`src/rtl/pipe_stage_mem_pkg.sv`:
```
// Shared EX/MEM pipeline types: the control word carried alongside operands,
// its field encodings, and the all-zero NOP control value.
package cpu_pipe_pkg;

  typedef enum logic [1:0] {
    JMP_NONE   = 2'b00,
    JMP_COND   = 2'b01,
    JMP_UNCOND = 2'b10
  } jmp_e;

  typedef enum logic [2:0] {
    ALU_ADD, ALU_SUB, ALU_AND, ALU_OR, ALU_XOR, ALU_SLL, ALU_SRL, ALU_SLT
  } aluins_e;

  typedef enum logic [1:0] {
    EXT_ZERO, EXT_SIGN, EXT_HI, EXT_PC
  } extsel_e;

  typedef struct packed {
    logic    wmem;
    logic    rmem;
    logic    wreg;
    logic    wpc;
    jmp_e    jmp;
    aluins_e aluins;
    extsel_e extsel;
  } ctrl_t;

  localparam int    CTRL_W   = $bits(ctrl_t);
  localparam ctrl_t CTRL_NOP = '0;

endpackage

```
`src/rtl/pipe_stage_mem_skid_slot.sv`:
```
// One payload+valid register. The control word is zeroed whenever the slot
// empties so an invalid slot can never present side-effecting control bits.
module pipe_skid_slot
  import cpu_pipe_pkg::*;
#(
  parameter int PW = 8
) (
  input  logic          clk,
  input  logic          rst,
  input  logic          i_load,
  input  logic          i_clr,
  input  ctrl_t         i_ctrl,
  input  logic [PW-1:0] i_data,
  output logic          o_valid,
  output ctrl_t         o_ctrl,
  output logic [PW-1:0] o_data
);

  logic          r_valid;
  ctrl_t         r_ctrl;
  logic [PW-1:0] r_data;

  // Payload loads only on i_load; a clear leaves the data bits untouched.
  always_ff @(posedge clk or posedge rst) begin
    if (rst) begin
      r_valid <= 1'b0;
      r_ctrl  <= CTRL_NOP;
      r_data  <= '0;
    end else if (i_load) begin
      r_valid <= 1'b1;
      r_ctrl  <= i_ctrl;
      r_data  <= i_data;
    end else if (i_clr) begin
      r_valid <= 1'b0;
      r_ctrl  <= CTRL_NOP;
    end
  end

  assign o_valid = r_valid;
  assign o_ctrl  = r_ctrl;
  assign o_data  = r_data;

endmodule

```
`src/rtl/pipe_stage_mem.sv`:
```
// EX->MEM stage register with valid/ready, flush and a saturating stall counter.
// Define PIPE_STAGE_SKID_EN for a registered in_ready_o backed by one skid entry.
module pipe_stage_mem
  import cpu_pipe_pkg::*;
#(
  parameter int DATA_W = 32,
  parameter int REG_W  = 4,
  parameter int N_OPS  = 2,
  parameter int CNT_W  = 16
) (
  input  logic                    clk,
  input  logic                    rst,
  input  logic                    flush_i,
  input  logic                    in_valid_i,
  output logic                    in_ready_o,
  input  ctrl_t                   ctrl_i,
  input  logic [N_OPS*DATA_W-1:0] op_i,
  input  logic [N_OPS*REG_W-1:0]  src_i,
  input  logic [REG_W-1:0]        dest_i,
  output logic                    out_valid_o,
  input  logic                    out_ready_i,
  output ctrl_t                   ctrl_o,
  output logic [N_OPS*DATA_W-1:0] op_o,
  output logic [N_OPS*REG_W-1:0]  src_o,
  output logic [REG_W-1:0]        dest_o,
  output logic [CNT_W-1:0]        stall_cnt_o
);

  localparam int PW = N_OPS*DATA_W + N_OPS*REG_W + REG_W;

  logic          w_accept;
  logic          w_main_valid, w_main_load, w_main_clr;
  ctrl_t         w_main_ctrl, w_main_ctrl_d;
  logic [PW-1:0] w_main_data, w_main_data_d, w_in_data;
  logic [CNT_W-1:0] r_stall_cnt;

  assign w_in_data  = {op_i, src_i, dest_i};
  assign w_main_clr = flush_i || (w_main_valid && out_ready_i);

`ifdef PIPE_STAGE_SKID_EN
  logic          r_in_ready;
  logic          w_main_free, w_skid_load, w_skid_clr, w_skid_next;
  logic          w_skid_valid;
  ctrl_t         w_skid_ctrl;
  logic [PW-1:0] w_skid_data;

  assign in_ready_o    = r_in_ready;
  assign w_main_free   = !w_main_valid || out_ready_i;
  assign w_accept      = in_valid_i && r_in_ready && !flush_i;
  // The skid entry is older than any incoming beat, so it has priority into main.
  assign w_main_load   = !flush_i && w_main_free && (w_skid_valid || w_accept);
  assign w_main_ctrl_d = w_skid_valid ? w_skid_ctrl : ctrl_i;
  assign w_main_data_d = w_skid_valid ? w_skid_data : w_in_data;
  assign w_skid_load   = w_accept && !w_main_free;
  assign w_skid_clr    = flush_i || (w_skid_valid && w_main_free);
  assign w_skid_next   = !flush_i && (w_skid_valid ? !w_main_free : w_skid_load);

  always_ff @(posedge clk or posedge rst) begin
    if (rst) r_in_ready <= 1'b0;
    else     r_in_ready <= !w_skid_next;
  end

  pipe_skid_slot #(.PW(PW)) u_skid (
    .clk     (clk),
    .rst     (rst),
    .i_load  (w_skid_load),
    .i_clr   (w_skid_clr),
    .i_ctrl  (ctrl_i),
    .i_data  (w_in_data),
    .o_valid (w_skid_valid),
    .o_ctrl  (w_skid_ctrl),
    .o_data  (w_skid_data)
  );
`else
  assign in_ready_o    = !w_main_valid || out_ready_i;
  assign w_accept      = in_valid_i && in_ready_o && !flush_i;
  assign w_main_load   = w_accept;
  assign w_main_ctrl_d = ctrl_i;
  assign w_main_data_d = w_in_data;
`endif

  pipe_skid_slot #(.PW(PW)) u_main (
    .clk     (clk),
    .rst     (rst),
    .i_load  (w_main_load),
    .i_clr   (w_main_clr),
    .i_ctrl  (w_main_ctrl_d),
    .i_data  (w_main_data_d),
    .o_valid (w_main_valid),
    .o_ctrl  (w_main_ctrl),
    .o_data  (w_main_data)
  );

  // A flushed held beat is dropped, so that cycle is not counted as a stall.
  always_ff @(posedge clk or posedge rst) begin
    if (rst)
      r_stall_cnt <= '0;
    else if (w_main_valid && !out_ready_i && !flush_i && (r_stall_cnt != '1))
      r_stall_cnt <= r_stall_cnt + 1'b1;
  end

  assign out_valid_o            = w_main_valid;
  assign ctrl_o                 = w_main_ctrl;
  assign {op_o, src_o, dest_o}  = w_main_data;
  assign stall_cnt_o            = r_stall_cnt;

endmodule

```
`config.mk`:
```
export PLATFORM = ihp-sg13g2
export DESIGN_NAME = pipe_stage_mem
export DESIGN_NICKNAME = d
export VERILOG_FILES = /design/src/rtl/pipe_stage_mem_pkg.sv /design/src/rtl/pipe_stage_mem_skid_slot.sv /design/src/rtl/pipe_stage_mem.sv
export SDC_FILE = /design/constraint.sdc
export NUM_CORES = 1
export LEC_CHECK = 0
export BUFFER_PORTS_ARGS = -buffer_cell sg13g2_buf_1
export CORE_AREA = 20 20 158 161
export CTS_BUF_LIST = sg13g2_buf_16
export DETAILED_ROUTE_END_ITERATION = 10
export DIE_AREA = 0 0 178 181
export GPL_ROUTABILITY_DRIVEN = 0
export PLACE_DENSITY = 0.69
export SLEW_MARGIN = 0
export SYNTH_ARGS = -nofsm -noshare
export SYNTH_HDL_FRONTEND = slang
export SYNTH_SLANG_ARGS = --single-unit
```
`constraint.sdc`:
```
create_clock -name clk -period 3.29 [get_ports clk]
set_input_delay 0.4935 -clock clk [delete_from_list [all_inputs] [get_ports clk]]
set_output_delay 0.4935 -clock clk [all_outputs]
set_load 0.01 [all_outputs]
```
==> run summary, run 1 <==
die area = 32220 sq um
sw frac = 17.56%
CTS H-Tree Depth = 4
die width = 178 um
Max clock buf depth = 2
core area = 18750 sq um
# diodes = 0
sequential share of the synthesized area = 68.06%
RSZ-0062 raised after global routing = false
Post-DRT Antenna Nets = 0
Syn-to-layout area delta = 31.75%
hold violation count in the final report = 0
Max IR drop VDD = 3.410 mV
vias per cell = 5.510
Psw = 0.0006086 W
share of layout cells above drive strength 1 = 3.766%
Sink Count = 104
Hold WC Path Type = reg2reg
worst setup path category = in2reg
first-pass GRT wire length = 24.73 mm
Crit. End Element = register
Tcrit/Tclk final = 53.09%
clock network power share = 32.3%
nature of the critical path startpoint = primary input
Slew Limit Fails = 0
port bufs = 196
final WL = 16.82 mm
CP arrival = 1.84 ns
CTS Buf Count = 17
WHS = 0.2896 ns
Leakage = 628.1 nW
DR vias = 2926
n_taps = 0
Hold-fix buffers, CTS = 0
clk_skew = 0.004585 ns
Design Power = 0.003465 W
largest net degree at the start of global routing = 17
highest clock rate = 572.5 MHz
worst slew pin tran = 0.5308 ns
Max-Cap Viols = 0
wire per inst = 31.67 um
total gr overflow = 0
setup bufs post-CTS = 0
final setup violating endpoints = 0
Mapped Nets = 382
Filler cells = 982
Flop pwr share = 57.7%
DRC = 0
Sum Neg Setup Slack = 0 ns
number of synthesized register bits = 104
GR Util All Layers = 6.934%
Initial Utilization = 39.93%
Pwr per Cell Area = 351.4 nW/um^2
Pre-antenna DRT Iters = 4
nets = 617
DPL Wire Length = 13.98 mm
status = complete, but fails checks
critical path peak fanout = 8
initial antenna violation count = 0
I/O pin count = 197
Distinct cells, synth = 23
Synth Instances = 290
post-CTS sizing = 0
Int Power = 0.002856 W
clk slew on worst S/H paths = 0.03 ns
Placement Rows = 36
fin crit period = 1.747 ns
Worst slew margin = 78.83%
failing checks = max-fanout violations
Netlist Area Pre-Place = 7486 sq um
Synth Warn # = 1
root buf cell = buf_16
Mapped Avg Cell Area = 25.81 sq um
Die Y = 181 um
Clock Latency Late Sink = 0.22 ns
Gate power share = 10.0%
Initial DRC Count = 117
TritonCTS clock tree = done
max-fanout violation count = 1
vias in the first global route = 3290
Critical Path RT = 3.39 ns
## metal layers
| metal | part of all wire (%) | wire length [um] | GRT usage [%] |
|---|---|---|---|
| Metal2 | 51 | 8565 | 16.61 |
| Metal3 | 48 | 8143 | 11.60 |
| Metal5 | 0 | 0 | 0 |
| Metal4 | 0.64 | 107 | 0 |
## cells in the mapped netlist
library cell | number | area [sq um]
mux2_1 | 80 | 1452
nor2b_1 | 1 | 9.072
and4_1 | 3 | 43.55
xnor2_1 | 6 | 87.09
nor4_2 | 1 | 21.77
xor2_1 | 1 | 14.52
nor2b_2 | 1 | 12.70
and2_1 | 3 | 27.22
and3_1 | 1 | 12.70
nor2_1 | 4 | 29.03
buf_2 | 3 | 27.22
inv_1 | 14 | 76.20
inv_4 | 1 | 10.89
o21ai_1 | 13 | 117.9
a22oi_1 | 1 | 10.85
dfrbpq_1 | 104 | 5095
nand2b_1 | 2 | 18.14
nand2_1 | 21 | 152.4
buf_1 | 10 | 72.58
nand3_1 | 4 | 36.29
a21oi_1 | 6 | 54.43
nor3_1 | 2 | 18.14
nand4_1 | 8 | 87.09
## final timing paths
check	endpoint	startpoint	slack, ns	cells past startpoint
min	stall_cnt_o[9]$_DFFE_PP0P_	stall_cnt_o[9]$_DFFE_PP0P_	0.29	1
max reg2reg	u_main.o_data[47]$_DFFE_PP0P_	u_main.o_valid$_DFFE_PP0P_	1.64	5
min reg2reg	stall_cnt_o[9]$_DFFE_PP0P_	stall_cnt_o[9]$_DFFE_PP0P_	0.29	1
max in group asynchronous	u_main.o_data[24]$_DFFE_PP0P_	rst	1.88	5
min in group asynchronous	u_main.o_data[33]$_DFFE_PP0P_	rst	0.63	2
max	u_main.o_data[47]$_DFFE_PP0P_	flush_i	1.54	5
## logic make-up (layout without fill, tap and decap cells)
logic type                Yosys count  count (layout)  synth area share (%)
DFF                               104             104                 68.06
muxes                              80              80                 19.39
and+or+nand+nor                    51              51                 6.253
buffers and inverters              28             269                 2.496
AOI/OAI and AO/OA                  20              20                 2.447
xor gates and xnor gates            7               7                 1.357
## area by class of cell
| type | count | area (sq um) | share of cell area (%) |
|---|---|---|---|
| Clock buffer | 17 | 771.1 | 7.818 |
| Timing Repair Buffer | 229 | 1662 | 16.85 |
| Multi-Input combinational cell | 158 | 2205 | 22.35 |
| Inverter | 15 | 87.09 | 0.8830 |
| Sequential cell | 104 | 5095 | 51.66 |
| Clock inverter | 8 | 43.55 | 0.4415 |
## registers in the layout, summed over array words and instances, names as in the netlist
signal	flops
u_main.o_valid	1
u_main.o_ctrl	11
u_main.o_data	76
stall_cnt_o	16
## metrics by stage
stage               setup WS (ns)  cells  area [sq um]  util [%]
global placement            1.306    506          9048     48.27
CTS                         1.465    531          9863     52.61
detailed placement          1.228    506          9048     48.27
finish                      1.543    531          9863     52.61
global route                1.360    531          9863     52.61
floorplan                  0.8002    290          7486         -
## power by group through the flow
| stage | clock network [W] | logic, W | registers [W] |
|---|---|---|---|
| 4_1_cts | 0.00114 | 0.000353 | 0.00200 |
| 5_1_grt | 0.00118 | 0.000377 | 0.00202 |
| 3_3_place_gp | 0 | 0.000345 | 0.00201 |
| 6_report | 0.00112 | 0.000346 | 0.00200 |
| 2_1_floorplan | 0 | 0.000137 | 0.00205 |
| 3_5_place_dp | 0 | 0.000350 | 0.00201 |
## critical path: stages
cell and delay [ns]:
buf_1 0.11, nor3_1 0.45, buf_1 0.30, buf_1 0.26, mux2_1 0.22
## cells in the final DEF (no fill, tap or decap), types with 6 or more instances in the layout
master	netlist	layout
buf_1	10	229
dfrbpq_1	104	104
mux2_1	80	80
inv_1	14	22
nand2_1	21	21
buf_16	0	17
o21ai_1	13	13
nand4_1	8	8
a21oi_1	6	6
xnor2_1	6	6
Power figures use the tool's default switching activity.
==> run 2: changes to the inputs <==
--- a/config.mk
+++ b/config.mk
@@ -5,13 +5,14 @@
 export SDC_FILE = /design/constraint.sdc
 export NUM_CORES = 1
 export LEC_CHECK = 0
+export ABC_AREA = 1
 export BUFFER_PORTS_ARGS = -buffer_cell sg13g2_buf_1
-export CORE_AREA = 20 20 158 161
+export CORE_AREA = 20 20 161 164
 export CTS_BUF_LIST = sg13g2_buf_16
 export DETAILED_ROUTE_END_ITERATION = 10
-export DIE_AREA = 0 0 178 181
+export DIE_AREA = 0 0 181 184
 export GPL_ROUTABILITY_DRIVEN = 0
-export PLACE_DENSITY = 0.69
+export PLACE_DENSITY = 0.71
 export SLEW_MARGIN = 0
 export SYNTH_ARGS = -nofsm -noshare
 export SYNTH_HDL_FRONTEND = slang
==> constraint.sdc (replaced) <==
create_clock -name clk -period 1.5 [get_ports clk]
set_input_delay 0.225 -clock clk [delete_from_list [all_inputs] [get_ports clk]]
set_output_delay 0.225 -clock clk [all_outputs]
set_load 0.01 [all_outputs]
==> run 2 against run 1 <==
Effect of this change: the flow still finishes with violations (max-fanout violations); final cell count rose by 14%; sequential cell count did not move; clock power rose by 120%; wire length rose by 4.2%; power rose by 120%; first-iteration DRC count fell by 6.0%; global-route usage rose by 0.26 points; clock skew fell by 0.0012 ns; sequential share of layout area fell by 3.1 points; synthesized cell count rose by 11%; hold slack got worse by 0.12 ns; critical path type is now reg2reg; largest cell class unchanged; highest routed layer unchanged.
==> run summary, run 2 <==
status = complete, but fails checks
failing checks = max-fanout violations
worst setup path category = reg2reg
Die Y = 184 um (+1.7%)
I/O pin count = 197 (unchanged)
sequential share of the synthesized area = 65.75% (-2.3 points)
Synth Instances = 321 (+11%)
nature of the critical path startpoint = register
Int Power = 0.006318 W (+120%)
Max IR drop VDD = 8.947 mV (+160%)
Max clock buf depth = 2 (unchanged)
nets = 682 (+11%)
Mapped Avg Cell Area = 24.14 sq um (-6.5%)
worst slew pin tran = 0.3491 ns (-0.1817 ns)
wire per inst = 29.05 um (-8.3%)
Worst slew margin = 86.08% (+7.2 points)
DR vias = 3179 (+8.6%)
DPL Wire Length = 14.54 mm (+4.0%)
Metal3 wire len = 7.996 mm (-1.8%)
count leader, synth = dfrbpq_1
clock network power share = 32.1% (-0.2 points)
most frequent cells in the layout = buf_1 (250), dfrbpq_1 (101), mux2_1 (76), inv_1 (35), nand2_2 (26)
max-fanout violation count = 1 (unchanged)
cell area after placement = 9517 sq um (+5.2%)
vias per cell = 5.272 (-4.3%)
Pwr per Cell Area = 730.0 nW/um^2 (+110%)
Slew Limit Fails = 0 (unchanged)
Design Power = 0.007675 W (+120%)
Flop pwr share = 56.7% (-1.0 points)
Tcrit/Tclk final = 93.18%
TritonCTS clock tree = done
Max-Cap Viols = 0 (unchanged)
most common cell after layout, fill and taps aside = buf_1
Synth Warn # = 1 (unchanged)
Critical Path Source = stall_cnt_o[1]$_DFFE_PP0P_
fin crit period = 1.398 ns
WHS Path Cells = 3 (+2)
clk slew on worst S/H paths = 0.03 ns (about the same)
largest net degree at the start of global routing = 17 (unchanged)
RSZ-0062 raised after global routing = true
sw frac = 17.68% (+0.11 points)
FF-to-FF End = stall_cnt_o[1]$_DFFE_PP0P_
Worst R2R Start = stall_cnt_o[1]$_DFFE_PP0P_
Syn-to-layout area delta = 35.68%
Reg2Reg Depth = 12 (+7)
Leakage = 649.4 nW (+3.4%)
Multi-input gate area = 2426 sq um (+10%)
number of synthesized register bits = 104 (unchanged)
critical path peak fanout = 8 (unchanged)
Hold Crit Start = ctrl_i[6]
share of layout cells above drive strength 1 = 11.11% (+7.3 points)
register area = 5100 sq um (+0.11%)
root buf cell = buf_16
Util after Layout = 53.45% (+0.84 points)
initial antenna violation count = 0 (unchanged)
Pre-antenna DRT Iters = 5 (+1)
fin area = 10510 sq um (+6.6%)
Netlist Area Pre-Place = 7749 sq um (+3.5%)
Largest register FFs = 76 (unchanged)
highest clock rate = 715.5 MHz
Place WS = -0.07210 ns (-1.300 ns)
Distinct cells, synth = 19 (-17%)
largest area contributor in the synthesized netlist = dfrbpq_1
flop-to-flop setup slack = 0.10 ns (-1.54 ns)
total gr overflow = 0 (unchanged)
largest cells by area after synthesis = dfrbpq_1 (66%), mux2_1 (18%), nand2_2 (3.1%)
CTS H-Tree Depth = 4 (unchanged)
Mapped Nets = 413 (+8.1%)
Gate power share = 11.2% (+1.2 points)
Post-DRT Antenna Nets = 0 (unchanged)
core area = 19670 sq um (+4.9%)
CP arrival = 1.49 ns (-0.35 ns)
WL Metal2 = 9.329 mm (+8.9%)
WL Metal4 = 192 um (+79%)
hold endpoint = u_main.o_ctrl[6]$_DFFE_PP0P_
GR Util All Layers = 7.196% (+0.26 points)
first-pass GRT wire length = 26.21 mm (+6.0%)
WHS = 0.1730 ns (-0.1165 ns)
Psw = 0.001357 W (+120%)
Sink Count = 104 (unchanged)
die width = 181 um (+1.7%)
ys flop type = dfrbpq_1
CTS Buf Count = 17 (unchanged)
Filler cells = 1046 (+6.5%)
clk_skew = 0.003340 ns (-0.001245 ns)
Hold-fix buffers, CTS = 0 (unchanged)
Clock Latency Late Sink = 0.22 ns (about the same)
Initial DRC Count = 110 (-6.0%)
die area = 33300 sq um (+3.4%)
Critical Path RT = 1.59 ns (-1.80 ns)
Final Worst Setup Slack = 0.1023 ns (-1.441 ns)
Hold WC Path Type = in2reg
Initial Utilization = 39.40% (-0.54 points)
Crit. End Element = register
vias in the first global route = 3555 (+8.1%)
Placement Rows = 37 (+2.8%)
final WL = 17.52 mm (+4.2%)
# diodes = 0 (unchanged)
n_taps = 0 (unchanged)
final setup violating endpoints = 0 (unchanged)
share of the synthesized area in the top cell type = 65.75% (-2.3 points)
DRC = 0 (unchanged)
hold violation count in the final report = 0 (unchanged)
port bufs = 196 (unchanged)
Synth top cells by count = dfrbpq_1 (104), mux2_1 (76), nand2_1 (24)
==> run 2: changes by cell type after synthesis, moves of 3 or more <==
| cell | delta |
|---|---|
| nand2_2 | +22 |
| buf_2 | -3 |
| nor3_2 | +3 |
| and2_1 | -3 |
| nand2_1 | +3 |
| and4_1 | -3 |
| mux2_1 | -4 |
| a21oi_1 | -6 |
| nand4_1 | -6 |
| inv_1 | +9 |
| xnor2_1 | +3 |
| nand3_1 | +13 |
==> run 2: cell families after synthesis <==
| group | synth area share [%] |
|---|---|
| and+or+nand+nor | 9.459 |
| buffers and inverters | 3.231 |
| xor gates and xnor gates | 2.248 |
| DFF | 65.75 |
| muxes | 17.79 |
| AOI/OAI and AO/OA | 1.522 |
==> run 2: stage by stage <==
stage                     setup TNS (ns)  std cells
after global routing             -0.1388        603
after global placement                 0        557
final                                  0        603
after detailed placement         -0.5525        557
after floorplan                   -1.028        321
after CTS                     -0.0002599        607
==> run 2: power groups by stage <==
stage | logic (W) | clock network, W | registers [W]
2_1_floorplan | 0.000344 | 0 | 0.00447
3_3_place_gp | 0.000844 | 0 | 0.00437
3_5_place_dp | 0.000858 | 0 | 0.00439
4_1_cts | 0.000879 | 0.00251 | 0.00436
5_1_grt | 0.000946 | 0.00262 | 0.00439
6_report | 0.000857 | 0.00246 | 0.00435
==> run 2: how the worst max path moves through the flow <==
stage                                  endpoint  slack (ns)  depth (start not counted)
floorplan            stall_cnt_o[4]$_DFFE_PP0P_       -0.10                         11
global placement     stall_cnt_o[0]$_DFFE_PP0P_       0.005                         11
detailed placement   stall_cnt_o[1]$_DFFE_PP0P_       -0.07                         11
CTS                 stall_cnt_o[14]$_DFFE_PP0P_     -0.0003                         11
global route         stall_cnt_o[7]$_DFFE_PP0P_       -0.03                         12
finish               stall_cnt_o[1]$_DFFE_PP0P_        0.10                         12
==> run 2: per-layer routing <==
metal | track usage [%] | share of wire [%] | vias up
Metal5 | 0 | 0 | -
Metal2 | 17.72 | 53 | 1447
Metal1 | - | - | 1705
Metal3 | 11.76 | 46 | 27
Metal4 | 0 | 1.1 | 0
==> run 2: worst max-delay path, stage by stage, from the launching register on <==
cell,delay [ns]
dfrbpq_2,0.19
nand2_2,0.05
nor3_2,0.09
nand4_1,0.16
nor3_2,0.12
nand3_1,0.13
nor3_2,0.10
nand3_1,0.10
buf_2,0.11
nand2_2,0.05
buf_8,0.10
nand2_2,0.05
nand2_2,0.03
==> run 2: layout make-up <==
type | count | share of cell area [%]
multi-input combinational | 180 | 23.07
clock buffer | 17 | 7.334
timing repair buffer | 264 | 19.07
inverter | 23 | 1.242
clock inverter | 15 | 0.7765
sequential | 104 | 48.51
==> run 2: timing repair <==
| item | in CTS | in global routing |
|---|---|---|
| gates resized for setup | 1 | 6 |
| setup buffers | 19 | 0 |
| pin swaps | 6 | 6 |
| endpoints found under the setup margin | 12 | 16 |
==> run 3: changes to the inputs <==
--- a/config.mk
+++ b/config.mk
@@ -7,12 +7,12 @@
 export LEC_CHECK = 0
 export ABC_AREA = 1
 export BUFFER_PORTS_ARGS = -buffer_cell sg13g2_buf_1
-export CORE_AREA = 20 20 161 164
+export CORE_AREA = 30 30 164 180
 export CTS_BUF_LIST = sg13g2_buf_16
 export DETAILED_ROUTE_END_ITERATION = 10
-export DIE_AREA = 0 0 181 184
+export DIE_AREA = 0 0 194 210
 export GPL_ROUTABILITY_DRIVEN = 0
-export PLACE_DENSITY = 0.71
+export PLACE_DENSITY = 0.68
 export SLEW_MARGIN = 0
 export SYNTH_ARGS = -nofsm -noshare
 export SYNTH_HDL_FRONTEND = slang
==> constraint.sdc (replaced) <==
create_clock -name clk -period 1.48 [get_ports clk]
set_input_delay 0.222 -clock clk [delete_from_list [all_inputs] [get_ports clk]]
set_output_delay 0.222 -clock clk [all_outputs]
set_load 0.01 [all_outputs]
==> run 3 against run 2 <==
Effect of this change: the run still ends with max-fanout violations unresolved; combinational power up 3.3%; worst setup slack worse by 0.10 ns; final cell count did not move; non-clock buffer count stayed put; register-to-register slack worse by 0.10 ns; sequential share of layout area grew 0.16 points; die area up 22%; global-route usage is 0.95 points lower; clock skew increased by 0.0066 ns; highest routed layer unchanged.
==> run summary, run 3 (synthesis gave the netlist of run 2 again) <==
status = complete, but fails checks
failing checks = max-fanout violations
Initial Utilization = 39.39% (about the same)
critical path's slowest cell = dfrbpq_2
WHS = 0.1701 ns (-0.002921 ns)
hold violation count in the final report = 0 (unchanged)
Max clock buf depth = 2 (unchanged)
TritonCTS clock tree = done
Hold WC Path Type = in2reg
Crit path largest cell delay = 0.21 ns (+0.02 ns)
Critical Path, Cell by Cell = inv_4 -> nor3_2 -> nand4_1 -> nor3_2 -> nand3_1 -> nor3_2 -> nand3_1 -> buf_2 -> buf_1 -> nand3_1 -> nand2_2
Pwr per Cell Area = 744.7 nW/um^2 (+2.0%)
Filler cells = 1074 (+2.7%)
Hold Crit Start = ctrl_i[3]
Util after Layout = 53.29% (-0.16 points)
clk slew on worst S/H paths = 0.03 ns (about the same)
Largest register FFs = 76 (unchanged)
Syn-to-layout area delta = 35.28%
clk_skew = 0.009892 ns (+0.006552 ns)
Clock Latency Late Sink = 0.22 ns (about the same)
Slew Limit Fails = 0 (unchanged)
n_taps = 0 (unchanged)
Hold-fix buffers, CTS = 0 (unchanged)
WL Metal4 = 161 um (-16%)
WL Metal2 = 9.673 mm (+3.7%)
CTS Buf Count = 17 (unchanged)
Critical Path Source = stall_cnt_o[2]$_DFFE_PP0P_
critical path peak fanout = 4 (-4)
Multi-input gate area = 2408 sq um (-0.75%)
Post-DRT Antenna Nets = 0 (unchanged)
final WL = 18.92 mm (+8.0%)
Max IR drop VDD = 8.632 mV (-3.5%)
vias per cell = 5.250 (-0.41%)
CTS H-Tree Depth = 4 (unchanged)
Worst slew margin = 89.62% (+3.5 points)
most common cell after layout, fill and taps aside = buf_1
# diodes = 0 (unchanged)
worst slew pin tran = 0.2603 ns (-0.08881 ns)
fin crit period = 1.479 ns (+0.08128 ns)
first-pass GRT wire length = 27.35 mm (+4.3%)
share of layout cells above drive strength 1 = 10.12% (-1.0 points)
DPL Wire Length = 15.93 mm (+9.6%)
nature of the critical path startpoint = register
DR vias = 3166 (-0.41%)
register area = 5102 sq um (about the same)
root buf cell = buf_16
nets = 682 (unchanged)
wire per inst = 31.37 um (+8.0%)
Metal3 wire len = 9.083 mm (+14%)
largest net degree at the start of global routing = 17 (unchanged)
Die Y = 210 um (+14%)
CP arrival = 1.58 ns (+0.09 ns)
core area = 19670 sq um (about the same)
Critical Path RT = 1.58 ns (about the same)
highest clock rate = 676.2 MHz (-5.5%)
Leakage = 644.9 nW (-0.70%)
flop-to-flop setup slack = 0.001 ns (-0.10 ns)
vias in the first global route = 3556 (+0.028%)
RSZ-0062 raised after global routing = true
max-fanout violation count = 1 (unchanged)
total gr overflow = 0 (unchanged)
Worst R2R Start = stall_cnt_o[2]$_DFFE_PP0P_
initial antenna violation count = 0 (unchanged)
Max-Cap Viols = 0 (unchanged)
final setup violating endpoints = 0 (unchanged)
die area = 40740 sq um (+22%)
Pre-antenna DRT Iters = 4 (-1)
DRC = 0 (unchanged)
I/O pin count = 197 (unchanged)
Placement Rows = 39 (+5.4%)
Sink Count = 104 (unchanged)
die width = 194 um (+7.2%)
Crit. End Element = register
worst setup path category = reg2reg
Tcrit/Tclk final = 99.93% (+6.8 points)
most frequent cells in the layout = buf_1 (253), dfrbpq_1 (100), mux2_1 (76), inv_1 (35), nand2_1 (24)
port bufs = 196 (unchanged)
GR Util All Layers = 6.241% (-0.95 points)
Initial DRC Count = 98 (-11%)
run 3: worst paths after layout:
check,end,depth (start not counted)
setup / recovery,stall_cnt_o[9]$_DFFE_PP0P_,11
hold / removal,u_main.o_ctrl[3]$_DFFE_PP0P_,3
setup reg to reg,stall_cnt_o[9]$_DFFE_PP0P_,11
hold reg to reg,u_main.o_ctrl[3]$_DFFE_PP0P_,2
max in group asynchronous,u_main.o_data[26]$_DFFE_PP0P_,4
min in group asynchronous,u_main.o_valid$_DFFE_PP0P_,2
run 3: worst max-delay path: cells and delay by family, from the launching register on:
family | cells | cell delay (ns)
AND/OR/NAND/NOR | 8 | 0.90
buffers and inverters | 3 | 0.25
flip-flops | 1 | 0.21
run 3: stage by stage:
stage / worst slack [ns] / cells / total power [W] / area (sq um) / TNS [ns]
after global routing: -0.1139 / 603 / 0.008080 / 10480 / -1.324
after global placement: -0.001252 / 551 / 0.005303 / 9464 / -0.001567
after CTS: 0.01639 / 590 / 0.007867 / 10370 / 0
final: 0.001063 / 603 / 0.007807 / 10480 / 0
after floorplan: -0.1208 / 321 / 0.004875 / 7758 / -1.288
after detailed placement: -0.03865 / 551 / 0.005329 / 9464 / -0.2744
run 3: what timing repair did:
item	4_1_cts	5_1_grt
setup endpoints to repair	8	16
pin swaps	1	17
gates resized for setup	1	5
setup buffers	7	15
run 3: power by group:
part           switching (W)  internal [W]
Combinational       0.000449      0.000436
Sequential          0.000136       0.00428
Clock               0.000815       0.00169
Total                0.00140       0.00641
run 3: cell type report:
cell class	instances	share of cell area (%)
clock buffers	17	7.355
clock inverters	15	0.7788
inverters	23	1.281
multi-input cells	180	22.97
flip-flops and latches	104	48.67
repair buffers	264	18.95
run 3: layer usage:
layer   vias to the layer above  GRT usage, %  share of wire (%)
Metal5                        -             0                  0
Metal4                        0             0               0.85
Metal3                       29         10.48                 48
Metal2                     1428         14.87                 51
Metal1                     1709             -                  -
